File: config.mk
export PLATFORM = asap7
export DESIGN_NAME = mpsoc_gpio_input_conditioner_flat
export DESIGN_NICKNAME = d
export VERILOG_FILES = /design/src/rtl/mpsoc_gpio_input_conditioner_if.sv /design/src/rtl/mpsoc_gpio_input_conditioner.sv /design/src/flat_wrapper.sv
export SDC_FILE = /design/constraint.sdc
export NUM_CORES = 1
export LEC_CHECK = 0
export BUFFER_PORTS_ARGS = -buffer_cell BUFx2_ASAP7_75t_R
export CAP_MARGIN = 20
export CORE_MARGIN = 1
export CORE_UTILIZATION = 60
export CORNER = TC
export DETAILED_ROUTE_END_ITERATION = 7
export GPL_TIMING_DRIVEN = 0
export PLACE_DENSITY = 0.8
export SKIP_CTS_REPAIR_TIMING = 1
export SLEW_MARGIN = 20
export SYNTH_ARGS = -nofsm -noshare
export SYNTH_HDL_FRONTEND = slang
export SYNTH_SLANG_ARGS = --single-unit
File: constraint.sdc
# times in ps, capacitances in fF
create_clock -name PCLK -period 580 [get_ports PCLK]
set_clock_uncertainty 15 [all_clocks]
set_input_delay 0 -clock PCLK [delete_from_list [all_inputs] [get_ports PCLK]]
set_output_delay 0 -clock PCLK [all_outputs]
set_load 5 [all_outputs]
File: src/rtl/mpsoc_gpio_input_conditioner_if.sv
// Pad-side bundle for the GPIO input conditioner: configuration and raw pads
// in, filtered level and edge pulses out.
interface mpsoc_gpio_input_conditioner_if #(
    parameter int PDATA_SIZE = 8,
    parameter int CNT_SIZE   = 16
);
    logic [CNT_SIZE-1:0]   cfg_thresh_i;
    logic [PDATA_SIZE-1:0] cfg_en_i;
    logic [PDATA_SIZE-1:0] pad_i;
    logic [PDATA_SIZE-1:0] gpio_q;
    logic [PDATA_SIZE-1:0] rise_o;
    logic [PDATA_SIZE-1:0] fall_o;

    modport master (
        output cfg_thresh_i, cfg_en_i, pad_i,
        input  gpio_q, rise_o, fall_o
    );

    modport slave (
        input  cfg_thresh_i, cfg_en_i, pad_i,
        output gpio_q, rise_o, fall_o
    );
endinterface

File: src/rtl/mpsoc_gpio_input_conditioner.sv
// GPIO pad input conditioner: per-bit synchroniser, debounce filter with a
// shared stability threshold, and registered rise/fall pulses. The filtered
// level feeds mpsoc_apb4_gpio.gpio_i.
module mpsoc_gpio_input_conditioner #(
    parameter int PDATA_SIZE = 8,
    parameter int SYNC_DEPTH = 3,
    parameter int CNT_SIZE   = 16
) (
    input  logic PCLK,
    input  logic PRESETn,
    mpsoc_gpio_input_conditioner_if.slave bus
);
    localparam logic [CNT_SIZE-1:0] CNT_ONE = CNT_SIZE'(1);

    logic [PDATA_SIZE-1:0] r_sync [SYNC_DEPTH];
    logic [PDATA_SIZE-1:0] r_gpio_q;
    logic [PDATA_SIZE-1:0] r_rise;
    logic [PDATA_SIZE-1:0] r_fall;
    logic [CNT_SIZE-1:0]   r_cnt [PDATA_SIZE];

    logic [PDATA_SIZE-1:0] w_s;
    logic [PDATA_SIZE-1:0] w_gpio_nxt;
    logic [CNT_SIZE-1:0]   w_cnt_nxt [PDATA_SIZE];

    assign w_s = r_sync[SYNC_DEPTH-1];

    // Synchroniser chain: flop-to-flop only, nothing between stages.
    always_ff @(posedge PCLK or negedge PRESETn) begin
        if (!PRESETn) begin
            for (int k = 0; k < SYNC_DEPTH; k++) r_sync[k] <= '0;
        end else begin
            r_sync[0] <= bus.pad_i;
            for (int k = 1; k < SYNC_DEPTH; k++) r_sync[k] <= r_sync[k-1];
        end
    end

    // Per-bit debounce decision. The count saturates at the threshold because
    // reaching it forces a commit, so no wrap even at the all-ones threshold.
    always_comb begin
        w_gpio_nxt = r_gpio_q;
        for (int i = 0; i < PDATA_SIZE; i++) begin
            w_cnt_nxt[i] = '0;
            if (!bus.cfg_en_i[i]) begin
                w_gpio_nxt[i] = w_s[i];
            end else if (w_s[i] != r_gpio_q[i]) begin
                if (r_cnt[i] >= bus.cfg_thresh_i) begin
                    w_gpio_nxt[i] = w_s[i];
                end else begin
                    w_cnt_nxt[i] = r_cnt[i] + CNT_ONE;
                end
            end
        end
    end

    // Filtered level, counters and one-cycle edge pulses; reset emits no pulse.
    always_ff @(posedge PCLK or negedge PRESETn) begin
        if (!PRESETn) begin
            r_gpio_q <= '0;
            r_rise   <= '0;
            r_fall   <= '0;
            for (int i = 0; i < PDATA_SIZE; i++) r_cnt[i] <= '0;
        end else begin
            r_gpio_q <= w_gpio_nxt;
            r_rise   <= w_gpio_nxt & ~r_gpio_q;
            r_fall   <= ~w_gpio_nxt & r_gpio_q;
            for (int i = 0; i < PDATA_SIZE; i++) r_cnt[i] <= w_cnt_nxt[i];
        end
    end

    assign bus.gpio_q = r_gpio_q;
    assign bus.rise_o = r_rise;
    assign bus.fall_o = r_fall;

endmodule

File: src/flat_wrapper.sv
// flat-port wrapper written by rule: the top's interface ports become plain ports
module mpsoc_gpio_input_conditioner_flat 
#(
    parameter int PDATA_SIZE = 8,
    parameter int SYNC_DEPTH = 3,
    parameter int CNT_SIZE   = 16
)
  (PCLK, PRESETn, bus_cfg_thresh_i, bus_cfg_en_i, bus_pad_i, bus_gpio_q, bus_rise_o, bus_fall_o);
  mpsoc_gpio_input_conditioner_if #(.PDATA_SIZE(PDATA_SIZE), .CNT_SIZE(CNT_SIZE)) bus_i ();
  input  logic PCLK;
  input  logic PRESETn;
  input wire logic [$bits(bus_i.cfg_thresh_i)-1:0] bus_cfg_thresh_i;
  input wire logic [$bits(bus_i.cfg_en_i)-1:0] bus_cfg_en_i;
  input wire logic [$bits(bus_i.pad_i)-1:0] bus_pad_i;
  output wire logic [$bits(bus_i.gpio_q)-1:0] bus_gpio_q;
  output wire logic [$bits(bus_i.rise_o)-1:0] bus_rise_o;
  output wire logic [$bits(bus_i.fall_o)-1:0] bus_fall_o;
  assign bus_i.cfg_thresh_i = bus_cfg_thresh_i;
  assign bus_i.cfg_en_i = bus_cfg_en_i;
  assign bus_i.pad_i = bus_pad_i;
  assign bus_gpio_q = bus_i.gpio_q;
  assign bus_rise_o = bus_i.rise_o;
  assign bus_fall_o = bus_i.fall_o;
  mpsoc_gpio_input_conditioner #(.PDATA_SIZE(PDATA_SIZE), .SYNC_DEPTH(SYNC_DEPTH), .CNT_SIZE(CNT_SIZE)) u_core (.PCLK(PCLK), .PRESETn(PRESETn), .bus(bus_i));
endmodule
==> results.py, run 1 <==
metrics = {
    "floorplan": {
        "die_w_um": 17.7,
        "initial_core_util_pct": 61.6,
        "die-area_um2": 314,
        "row_count": 57,
        "pin_count": 58,
        "core_um2": 241,
        "die_h_um": 17.7,
    },
    "yosys": {
        "netlist_top_cells_area": "DFFASRHQNx1 45%, AND3x1 6.7%, XNOR2x2 5.7%",
        "synthDistinctLibCells": 35,
        "synth_common_cells": "176 x DFFASRHQNx1, 113 x AND3x1, 83 x NAND2x1, 76 x AND2x2, 61 x INVx1",
        "yosysMostFrequentCell": "DFFASRHQNx1",
        "syn_area_um2": 149,
        "synth_ff_type": "DFFASRHQNx1",
        "ys_seq_elements": 176,
        "synth_warnings": 1,
        "yosysSeqAreaShare_pct": 44.9,
        "synth_top_cell_area_share_pct": 44.9,
        "async_reset_ff_share_pct": 100,
        "synthCells": 987,
        "yosysTopAreaCell": "DFFASRHQNx1",
        "avgSynthCellArea_um2": 0.150,
    },
    "timing": {
        "hold_violations": 0,
        "rsz0062_at_grt": "false",
        "layout_min_cycle_time_ps": 415,
        "maxSlewViolCount": 0,
        "tightest_slew_ps": 235,
        "max_freq_mhz": 2410,
        "setup-violations-final": 0,
        "tns_ps": 0,
        "relSlewSlack_pct": 26.4,
        "finalCritPeriodShare_pct": 71.6,
    },
    "global_routing": {
        "grt_pass1_vias": 8893,
        "grt_max_degree": 68,
        "track_usage_pct": 10.7,
        "grt.overflow.total": 0,
        "grt_pass1_wl_um": 4380,
    },
    "setup_path": {
        "cp_max_fo": 6,
        "start_kind": "register",
        "max_stage_delay_ps": 81,
        "cpMostUsedCell": "OR4x1",
        "cpMaxStageDelayCell": "DFFASRHQNx1",
        "crit_family": "simple AND/OR/NAND/NOR gates",
        "end_kind": "register",
        "crit_path_cell_trace": "OR4x1 > OR4x1 > OR5x1 > OR4x1 > XOR2x2 > AND2x2",
        "critPathArrivalTime_ps": 466,
        "crit_required_ps": 631,
        "path_buf_inv": 0,
        "path_class": "reg -> reg",
    },
    "clocking": {
        "clkLatencyLatePin_ps": 87,
        "cts_buffers": 17,
        "cts_root_buf": "BUFx4",
        "cts_buffer_depth": 2,
        "cts_tree": "built",
        "numClockSinks": 176,
        "clk_pin_slew_ps": 17,
        "htreeDepth": 4,
    },
    "flow_run": {
        "cap_viol_max_count": 0,
    },
    "detailed_routing": {
        "drc": 0,
        "drtAntennaViolNets": 0,
        "drtPass1Iterations": 4,
        "avgRoutedWirePerCell_um": 1.98,
        "wl_m4_um": 269,
        "wl_um": 2870,
        "dr_total_vias": 10400,
        "dr_wl_m3_um": 1550,
        "wl_m2_um": 987,
        "dr.first_iter.drc_count": 226,
        "vias_per_cell": 7.16,
    },
    "placement": {
        "place_hpwl_um": 1970,
        "place.gp.congestion": 0.568,
        "io_buffers": 50,
        "dp.cells": 1328,
    },
    "layout": {
        "antenna_cells": 0,
        "multi_input_area_um2": 75.9,
        "fin_cells": 1448,
        "fillCellCount": 1200,
        "seq_area_um2": 66.7,
        "area_growth_pct": 18.7,
        "drive_above_1_share_pct": 39.1,
        "nets": 1356,
    },
    "pwr": {
        "comb_power_share_pct": 17.3,
        "p_int_mw": 0.415,
        "pwr-share-clk_pct": 45.2,
        "p_leak_nw": 125,
        "finalPower_mw": 0.630,
        "peakVddDrop_v": 0.00269,
        "switching_power_mw": 0.215,
        "power_density_nw_per_um2": 3580,
        "swShare_pct": 34.2,
        "seqPwrFrac_pct": 37.4,
    },
    "status": {
        "status": "finished clean",
    },
    "worst_hold_path": {
        "hp-class": "in -> reg",
    },
}
cell usage in the layout (no fill, tap or decap), types with 4 or more instances in the layout:
master | netlist | layout
AND2x2 | 76 | 76
OAI21x1 | 27 | 27
OR3x1 | 41 | 41
INVx1 | 61 | 61
AOI211x1 | 4 | 4
NAND2x1 | 83 | 83
AND3x1 | 113 | 113
INVx3 | 0 | 4
BUFx3 | 6 | 6
OA22x2 | 26 | 26
OR4x1 | 44 | 44
XOR2x2 | 42 | 42
DFFASRHQNx1 | 176 | 176
OA211x2 | 19 | 19
AO21x1 | 24 | 24
MAJx2 | 33 | 33
AOI21x1 | 8 | 8
BUFx2 | 37 | 175
BUFx10 | 0 | 17
OR2x2 | 50 | 50
NOR2x1 | 18 | 18
TIEHIx1 | 1 | 176
OR5x1 | 18 | 18
AND4x1 | 6 | 6
XNOR2x2 | 53 | 53
kinds of logic after synthesis:
kind of cell               synth area share [%]
other                                    0.0295
adders and majority gates                  2.92
DFF                                        44.9
buffers and inverters                      3.97
AOI/OAI and AO/OA                          9.79
and+or+nand+nor                            28.1
xor gates and xnor gates                   10.3
cell type report:
cell class	instances	share of cell area [%]
multi-input combinational	706	43.0
sequential	176	37.9
timing repair buffer	141	6.29
tie	176	4.37
clock buffer	18	2.03
tap	114	1.89
buffer	43	1.83
inverter	61	1.51
clock inverter	13	1.18
sequential cells by signal, indices dropped and copies added (netlist names):
signal             count
u_core.w_s             8
u_core.bus.gpio_q      8
u_core.r_cnt         128
u_core.r_sync         16
u_core.bus.rise_o      8
u_core.bus.fall_o      8
worst min-delay path, stage by stage:
cell   delay (ps)
BUFx2          15
BUFx2          17
BUFx2          17
BUFx2          17
BUFx2          17
BUFx2          17
BUFx2          17
worst paths after layout:
check	from	end	slack, ps	depth (start not counted)
min	bus_pad_i[2]	u_core.r_sync[18]	2	7
max in group asynchronous	PRESETn	u_core.r_cnt[1]	377	7
min in group asynchronous	PRESETn	u_core.r_sync[22]	5	6
max reg2reg	u_core.r_cnt[112]	u_core.r_cnt[126]	165	6
min reg2reg	u_core.r_sync[15]	u_core.w_s[7]	27	1
max	u_core.r_cnt[112]	u_core.r_cnt[126]	165	6
metrics by stage:
stage	setup slack [ps]	area, um2	utilization (%)	hold slack [ps]
floorplan	187	156	-	-36.2
global placement	174	163	67.7	-9.62
detailed placement	172	164	68.1	-9.52
CTS	167	170	70.4	-104
global route	158	176	73.1	0.217
finish	165	176	73.1	2.46
power groups by stage:
stage	logic, mW	registers [mW]	clock network (mW)
final	0.109	0.236	0.285
after global routing	0.114	0.236	0.298
after CTS	0.0983	0.236	0.288
after detailed placement	0.0980	0.242	0
after global placement	0.0952	0.242	0
after floorplan	0.0724	0.240	0
metal layers:
layer	part of all wire (%)	GRT usage, %
M2	34	24.7
M3	54	23.2
M4	9.4	1.94
M5	2.1	2.15
M6	0	0
M7	0	0
(Power assumes the default switching activity.)
==> inputs of run 2 (changes only) <==
--- a/config.mk
+++ b/config.mk
@@ -8,11 +8,11 @@
 export BUFFER_PORTS_ARGS = -buffer_cell BUFx2_ASAP7_75t_R
 export CAP_MARGIN = 20
 export CORE_MARGIN = 1
-export CORE_UTILIZATION = 60
+export CORE_UTILIZATION = 56
 export CORNER = TC
 export DETAILED_ROUTE_END_ITERATION = 7
 export GPL_TIMING_DRIVEN = 0
-export PLACE_DENSITY = 0.8
+export PLACE_DENSITY = 0.79
 export SKIP_CTS_REPAIR_TIMING = 1
 export SLEW_MARGIN = 20
 export SYNTH_ARGS = -nofsm -noshare
==> constraint.sdc (replaced) <==
# times in ps, capacitances in fF
create_clock -name PCLK -period 330 [get_ports PCLK]
set_clock_uncertainty 15 [all_clocks]
set_input_delay 0 -clock PCLK [delete_from_list [all_inputs] [get_ports PCLK]]
set_output_delay 0 -clock PCLK [all_outputs]
set_load 5 [all_outputs]
==> run 2 against run 1 <==
Effect of this change: the run now ends with hold timing, setup timing unresolved; fmax grew 6.6%; flip-flop and latch count is the same; combinational power grew 120%; register-to-register slack lost 220 ps; critical endpoint is now u_core.r_cnt[78].
==> results.py, run 2 (synthesis gave the netlist of run 1 again) <==
metrics = {
    "clocking": {
        "clkLatencyLatePin_ps": 87,
        "clk_pin_slew_ps": 19,
        "htreeDepth": 4,
        "cts_tree": "built",
        "cts_buffers": 17,
        "cts_buffer_depth": 2,
        "cts_root_buf": "BUFx4",
        "numClockSinks": 176,
    },
    "timing": {
        "whs_ps": -5.69,
        "relSlewSlack_pct": 53.9,
        "layout_min_cycle_time_ps": 389,
        "tightest_slew_ps": 148,
        "rsz0062_at_grt": "true",
        "finalCritPeriodShare_pct": 118,
        "hold_violations": 6,
        "setup-violations-final": 87,
        "max_freq_mhz": 2570,
        "fin_ws_ps": -59.5,
        "maxSlewViolCount": 0,
    },
    "layout": {
        "nets": 1493,
        "top_register": "u_core.r_cnt",
        "drive_above_1_share_pct": 45.6,
        "area_growth_pct": 30.1,
        "largest_reg_flops": 128,
        "finish.utilization_pct": 73.4,
        "reg_top3": "u_core.r_cnt: 128 flops, u_core.r_sync: 16 flops",
        "antenna_cells": 0,
        "final_cell_mix": "176 x DFFASRHQNx1, 176 x TIEHIx1, 162 x BUFx2, 138 x BUFx3, 108 x AND3x1",
    },
    "detailed_routing": {
        "avgRoutedWirePerCell_um": 1.99,
        "wl_m2_um": 1090,
        "drc": 0,
        "dr_wl_m3_um": 1690,
        "dr.first_iter.drc_count": 312,
        "wl_um": 3170,
        "wl_m4_um": 320,
        "vias_per_cell": 6.99,
        "dr.max_layer_used": "M5",
        "dr_total_vias": 11100,
        "drtAntennaViolNets": 0,
        "drtPass1Iterations": 4,
    },
    "placement": {
        "io_buffers": 50,
        "place_worst_setup_slack_ps": -70.7,
        "place.gp.congestion": 0.554,
        "place_hpwl_um": 1960,
    },
    "global_routing": {
        "grt_pass1_wl_um": 4420,
        "track_usage_pct": 10.2,
        "grt_pass1_vias": 8793,
        "grt_max_degree": 56,
        "grt.overflow.total": 0,
    },
    "setup_path": {
        "end_kind": "register",
        "crit_required_ps": 382,
        "cp_max_fo": 5,
        "start_kind": "register",
        "critPathArrivalTime_ps": 442,
        "path_class": "reg -> reg",
    },
    "floorplan": {
        "pin_count": 58,
        "core_um2": 263,
        "die-area_um2": 334,
        "die_h_um": 18.3,
        "initial_core_util_pct": 56.4,
        "die_w_um": 18.3,
        "row_count": 60,
    },
    "status": {
        "status": "finished with violations",
        "violations": "hold timing, setup timing",
    },
    "pwr": {
        "p_leak_nw": 160,
        "power_density_nw_per_um2": 6060,
        "peakVddDrop_v": 0.00483,
    },
    "worst_hold_path": {
        "hp-class": "in -> async",
    },
    "flow_run": {
        "cap_viol_max_count": 0,
    },
}
==> run 2: cell count changes in the layout (fill, tap and decap cells not counted), moves of 3 or more <==
| cell | delta |
|---|---|
| AND2x2 | -22 |
| AND2x4 | +22 |
| AND3x1 | -5 |
| BUFx3 | +132 |
| NAND2x2 | +3 |
| NAND2x1 | -3 |
| BUFx2 | -13 |
| BUFx6f | +15 |
| AND3x4 | +7 |
==> run 2: per-layer routing <==
metal,vias up,global-route usage [%]
M7,-,0
M6,0,0
M5,0,1.73
M4,62,2.16
M3,665,21.9
M2,6229,23.7
M1,4171,-
==> run 2: final cells by class <==
cell class                 instances  area (um2)
clock inverter                    13        2.68
clock buffer                      19        3.65
inverter                          61        2.67
tap                              120        3.50
sequential                       176        66.7
buffer                            42        3.88
fill                            1208        70.2
tie                              176        7.70
multi-input combinational        706        78.1
timing repair buffer             279        24.2
==> run 2: final timing paths <==
path	slack, ps	startpoint	cells past startpoint	end
hold / removal	-6	PRESETn	6	u_core.r_cnt[6]
setup / recovery	-59	u_core.r_cnt[65]	6	u_core.r_cnt[78]
hold reg to reg	26	u_core.r_sync[15]	1	u_core.w_s[7]
min in group PCLK	2	bus_cfg_en_i[2]	6	u_core.bus.gpio_q[2]
setup reg to reg	-59	u_core.r_cnt[65]	6	u_core.r_cnt[78]
max in group asynchronous	126	PRESETn	8	u_core.r_cnt[74]
==> run 2: worst max-delay path, stage by stage (launching register included) <==
cell         delay (ps)
DFFASRHQNx1          77
OR4x1                56
OR4x1                57
OR5x1                57
OR4x1                51
XOR2x2               39
AND2x4               18
==> run 2: power by group <==
| group | leakage, nW | internal (mW) | switching, mW |
|---|---|---|---|
| sequential | 26.3 | 0.397 | 0.0134 |
| clock | 7.20 | 0.254 | 0.271 |
| combinational | 127 | 0.113 | 0.122 |
| total | 160 | 0.764 | 0.406 |
==> run 2: stage by stage <==
| stage | instances | area, um2 | TNS [ps] | total power, mW |
|---|---|---|---|---|
| final | 1592 | 193 | -1027 | 1.17 |
| after global routing | 1592 | 193 | -1590 | 1.20 |
| after CTS | 1367 | 172 | -2294 | 1.12 |
| after detailed placement | 1335 | 166 | -1885 | 0.605 |
| after global placement | 1332 | 165 | -2278 | 0.599 |
| after floorplan | 1162 | 158 | -400 | 0.555 |
==> inputs of run 3 (changes only) <==
--- a/config.mk
+++ b/config.mk
@@ -8,11 +8,10 @@
 export BUFFER_PORTS_ARGS = -buffer_cell BUFx2_ASAP7_75t_R
 export CAP_MARGIN = 20
 export CORE_MARGIN = 1
-export CORE_UTILIZATION = 56
+export CORE_UTILIZATION = 40
 export CORNER = TC
 export DETAILED_ROUTE_END_ITERATION = 7
 export GPL_TIMING_DRIVEN = 0
-export PLACE_DENSITY = 0.79
 export SKIP_CTS_REPAIR_TIMING = 1
 export SLEW_MARGIN = 20
 export SYNTH_ARGS = -nofsm -noshare
==> run 3 against run 2 <==
Effect of this change: the flow finishes with violations (setup timing); utilization down 21 points; register-to-register slack better by 5 ps; combinational power increased by 6%; power grew 2.1%; setup slack better by 5.3 ps; sequential share of layout area fell by 0.16 points; final cell count rose by 1.9%.
==> results.py, run 3 (synthesis gave the netlist of run 1 again) <==
metrics = {
    "status": {
        "status": "finished with violations",
        "violations": "setup timing",
    },
    "timing": {
        "maxSlewViolCount": 0,
        "relSlewSlack_pct": 39.7,
        "max_freq_mhz": 2600,
        "tns_ps": -1358,
        "rsz0062_at_grt": "true",
        "hold_violations": 0,
        "fin_ws_ps": -54.2,
        "tightest_slew_ps": 193,
        "setup-violations-final": 111,
        "layout_min_cycle_time_ps": 384,
        "finalCritPeriodShare_pct": 116,
    },
    "floorplan": {
        "initial_core_util_pct": 40.3,
        "die_h_um": 21.3,
        "core_um2": 369,
        "pin_count": 58,
        "die_w_um": 21.3,
        "row_count": 71,
        "die-area_um2": 452,
    },
    "global_routing": {
        "grt_pass1_vias": 8979,
        "grt_max_degree": 51,
        "grt.overflow.total": 0,
        "track_usage_pct": 8.37,
        "grt_pass1_wl_um": 4730,
    },
    "layout": {
        "area_growth_pct": 30.7,
        "multi_input_area_um2": 78.6,
        "fillCellCount": 1985,
        "drive_above_1_share_pct": 46.1,
        "antenna_cells": 0,
        "seq_area_um2": 66.7,
        "final_cell_mix": "176 x DFFASRHQNx1, 176 x TIEHIx1, 170 x BUFx2, 142 x BUFx3, 108 x AND3x1",
        "finish.utilization_pct": 52.7,
        "reg_top3": "u_core.r_cnt: 128 flops, u_core.r_sync: 16 flops",
        "largest_reg_flops": 128,
        "top_register": "u_core.r_cnt",
        "nets": 1503,
    },
    "clocking": {
        "htreeDepth": 4,
        "cts_root_buf": "BUFx4",
        "cts_buffers": 17,
        "clk_pin_slew_ps": 17,
        "cts_buffer_depth": 2,
        "clkLatencyLatePin_ps": 88,
        "cts_tree": "built",
        "numClockSinks": 176,
    },
    "pwr": {
        "peakVddDrop_v": 0.00298,
        "power_density_nw_per_um2": 6160,
        "finalPower_mw": 1.19,
        "p_leak_nw": 162,
    },
    "setup_path": {
        "reg2regPathDepth": 6,
        "start_kind": "register",
        "crit_required_ps": 383,
        "cp-endpoint": "u_core.r_cnt[78]",
        "r2r_slack_ps": -54,
        "crit_start": "u_core.r_cnt[65]",
        "critPathArrivalTime_ps": 438,
        "path_class": "reg -> reg",
        "cp_max_fo": 5,
        "reg2reg_from": "u_core.r_cnt[65]",
        "worst_r2r_endpoint": "u_core.r_cnt[78]",
        "end_kind": "register",
    },
    "placement": {
        "io_buffers": 50,
        "place.gp.congestion": 0.564,
        "place_hpwl_um": 2150,
    },
    "flow_run": {
        "cap_viol_max_count": 0,
    },
    "detailed_routing": {
        "avgRoutedWirePerCell_um": 2.03,
        "drtAntennaViolNets": 0,
        "drc": 0,
        "drtPass1Iterations": 4,
        "wl_um": 3300,
        "dr_total_vias": 10900,
        "vias_per_cell": 6.75,
        "dr.first_iter.drc_count": 286,
    },
    "worst_hold_path": {
        "hp-class": "in -> async",
    },
}
-- run 3: cell types whose count changed in the layout (fill, tap and decap cells not counted), moves of 4 or more --
cell,before,now
AND2x2,54,50
AND2x4,23,27
CKINVDCx5p33,4,0
BUFx10,17,21
BUFx2,162,170
BUFx3,138,142
-- run 3: routing by layer --
metal	vias up	wire length [um]	global-route usage, %	part of all wire (%)
M5	0	102	3.11	3.1
M2	6256	1270	18.5	38
M1	4189	-	-	-
M3	417	1740	17.6	53
M7	-	0	0	0
M4	83	186	1.57	5.6
M6	0	0	0	0
-- run 3: worst min path at each step --
stage                          startpoint                   end  slack, ps  cells past startpoint
final                             PRESETn     u_core.r_sync[18]          4                      6
after global routing      bus_cfg_en_i[1]  u_core.bus.fall_o[1]        0.5                      7
after global placement       bus_pad_i[7]     u_core.r_sync[23]        -10                      1
after CTS                    bus_pad_i[5]     u_core.r_sync[21]       -108                      1
after floorplan                   PRESETn  u_core.bus.fall_o[0]        -36                      0
after detailed placement          PRESETn     u_core.r_sync[18]        -11                      1
-- run 3: area by class of cell --
type | count | share of cell area [%]
clock inverters | 2 | 0.0827
inverters | 61 | 1.38
clock buffers | 28 | 2.59
tie cells | 176 | 3.97
plain buffers | 42 | 2.01
repair buffers | 289 | 12.9
flip-flops and latches | 176 | 34.4
multi-input cells | 706 | 40.5
well taps | 142 | 2.13
-- run 3: critical path, cell delays in order, from the launching register on --
cell	delay, ps
DFFASRHQNx1	73
OR4x1	55
OR4x1	56
OR5x1	56
OR4x1	50
XOR2x2	39
AND2x4	18
-- run 3: stage by stage --
| stage | hold WS, ps | area (um2) | setup WS (ps) | instances |
|---|---|---|---|---|
| 6_report | 4.35 | 194 | -54.2 | 1622 |
| 5_1_grt | 0.515 | 194 | -60.4 | 1622 |
| 4_1_cts | -108 | 172 | -77.7 | 1387 |
| 3_5_place_dp | -10.7 | 167 | -70.1 | 1357 |
| 3_3_place_gp | -9.62 | 165 | -68.7 | 1354 |
| 2_1_floorplan | -36.2 | 158 | -50.0 | 1162 |
-- run 3: power breakdown --
group	internal [mW]	switching (mW)	leakage, nW
logic	0.121	0.126	128
registers	0.398	0.0125	26.3
clock network	0.309	0.227	7.49
total	0.829	0.366	162
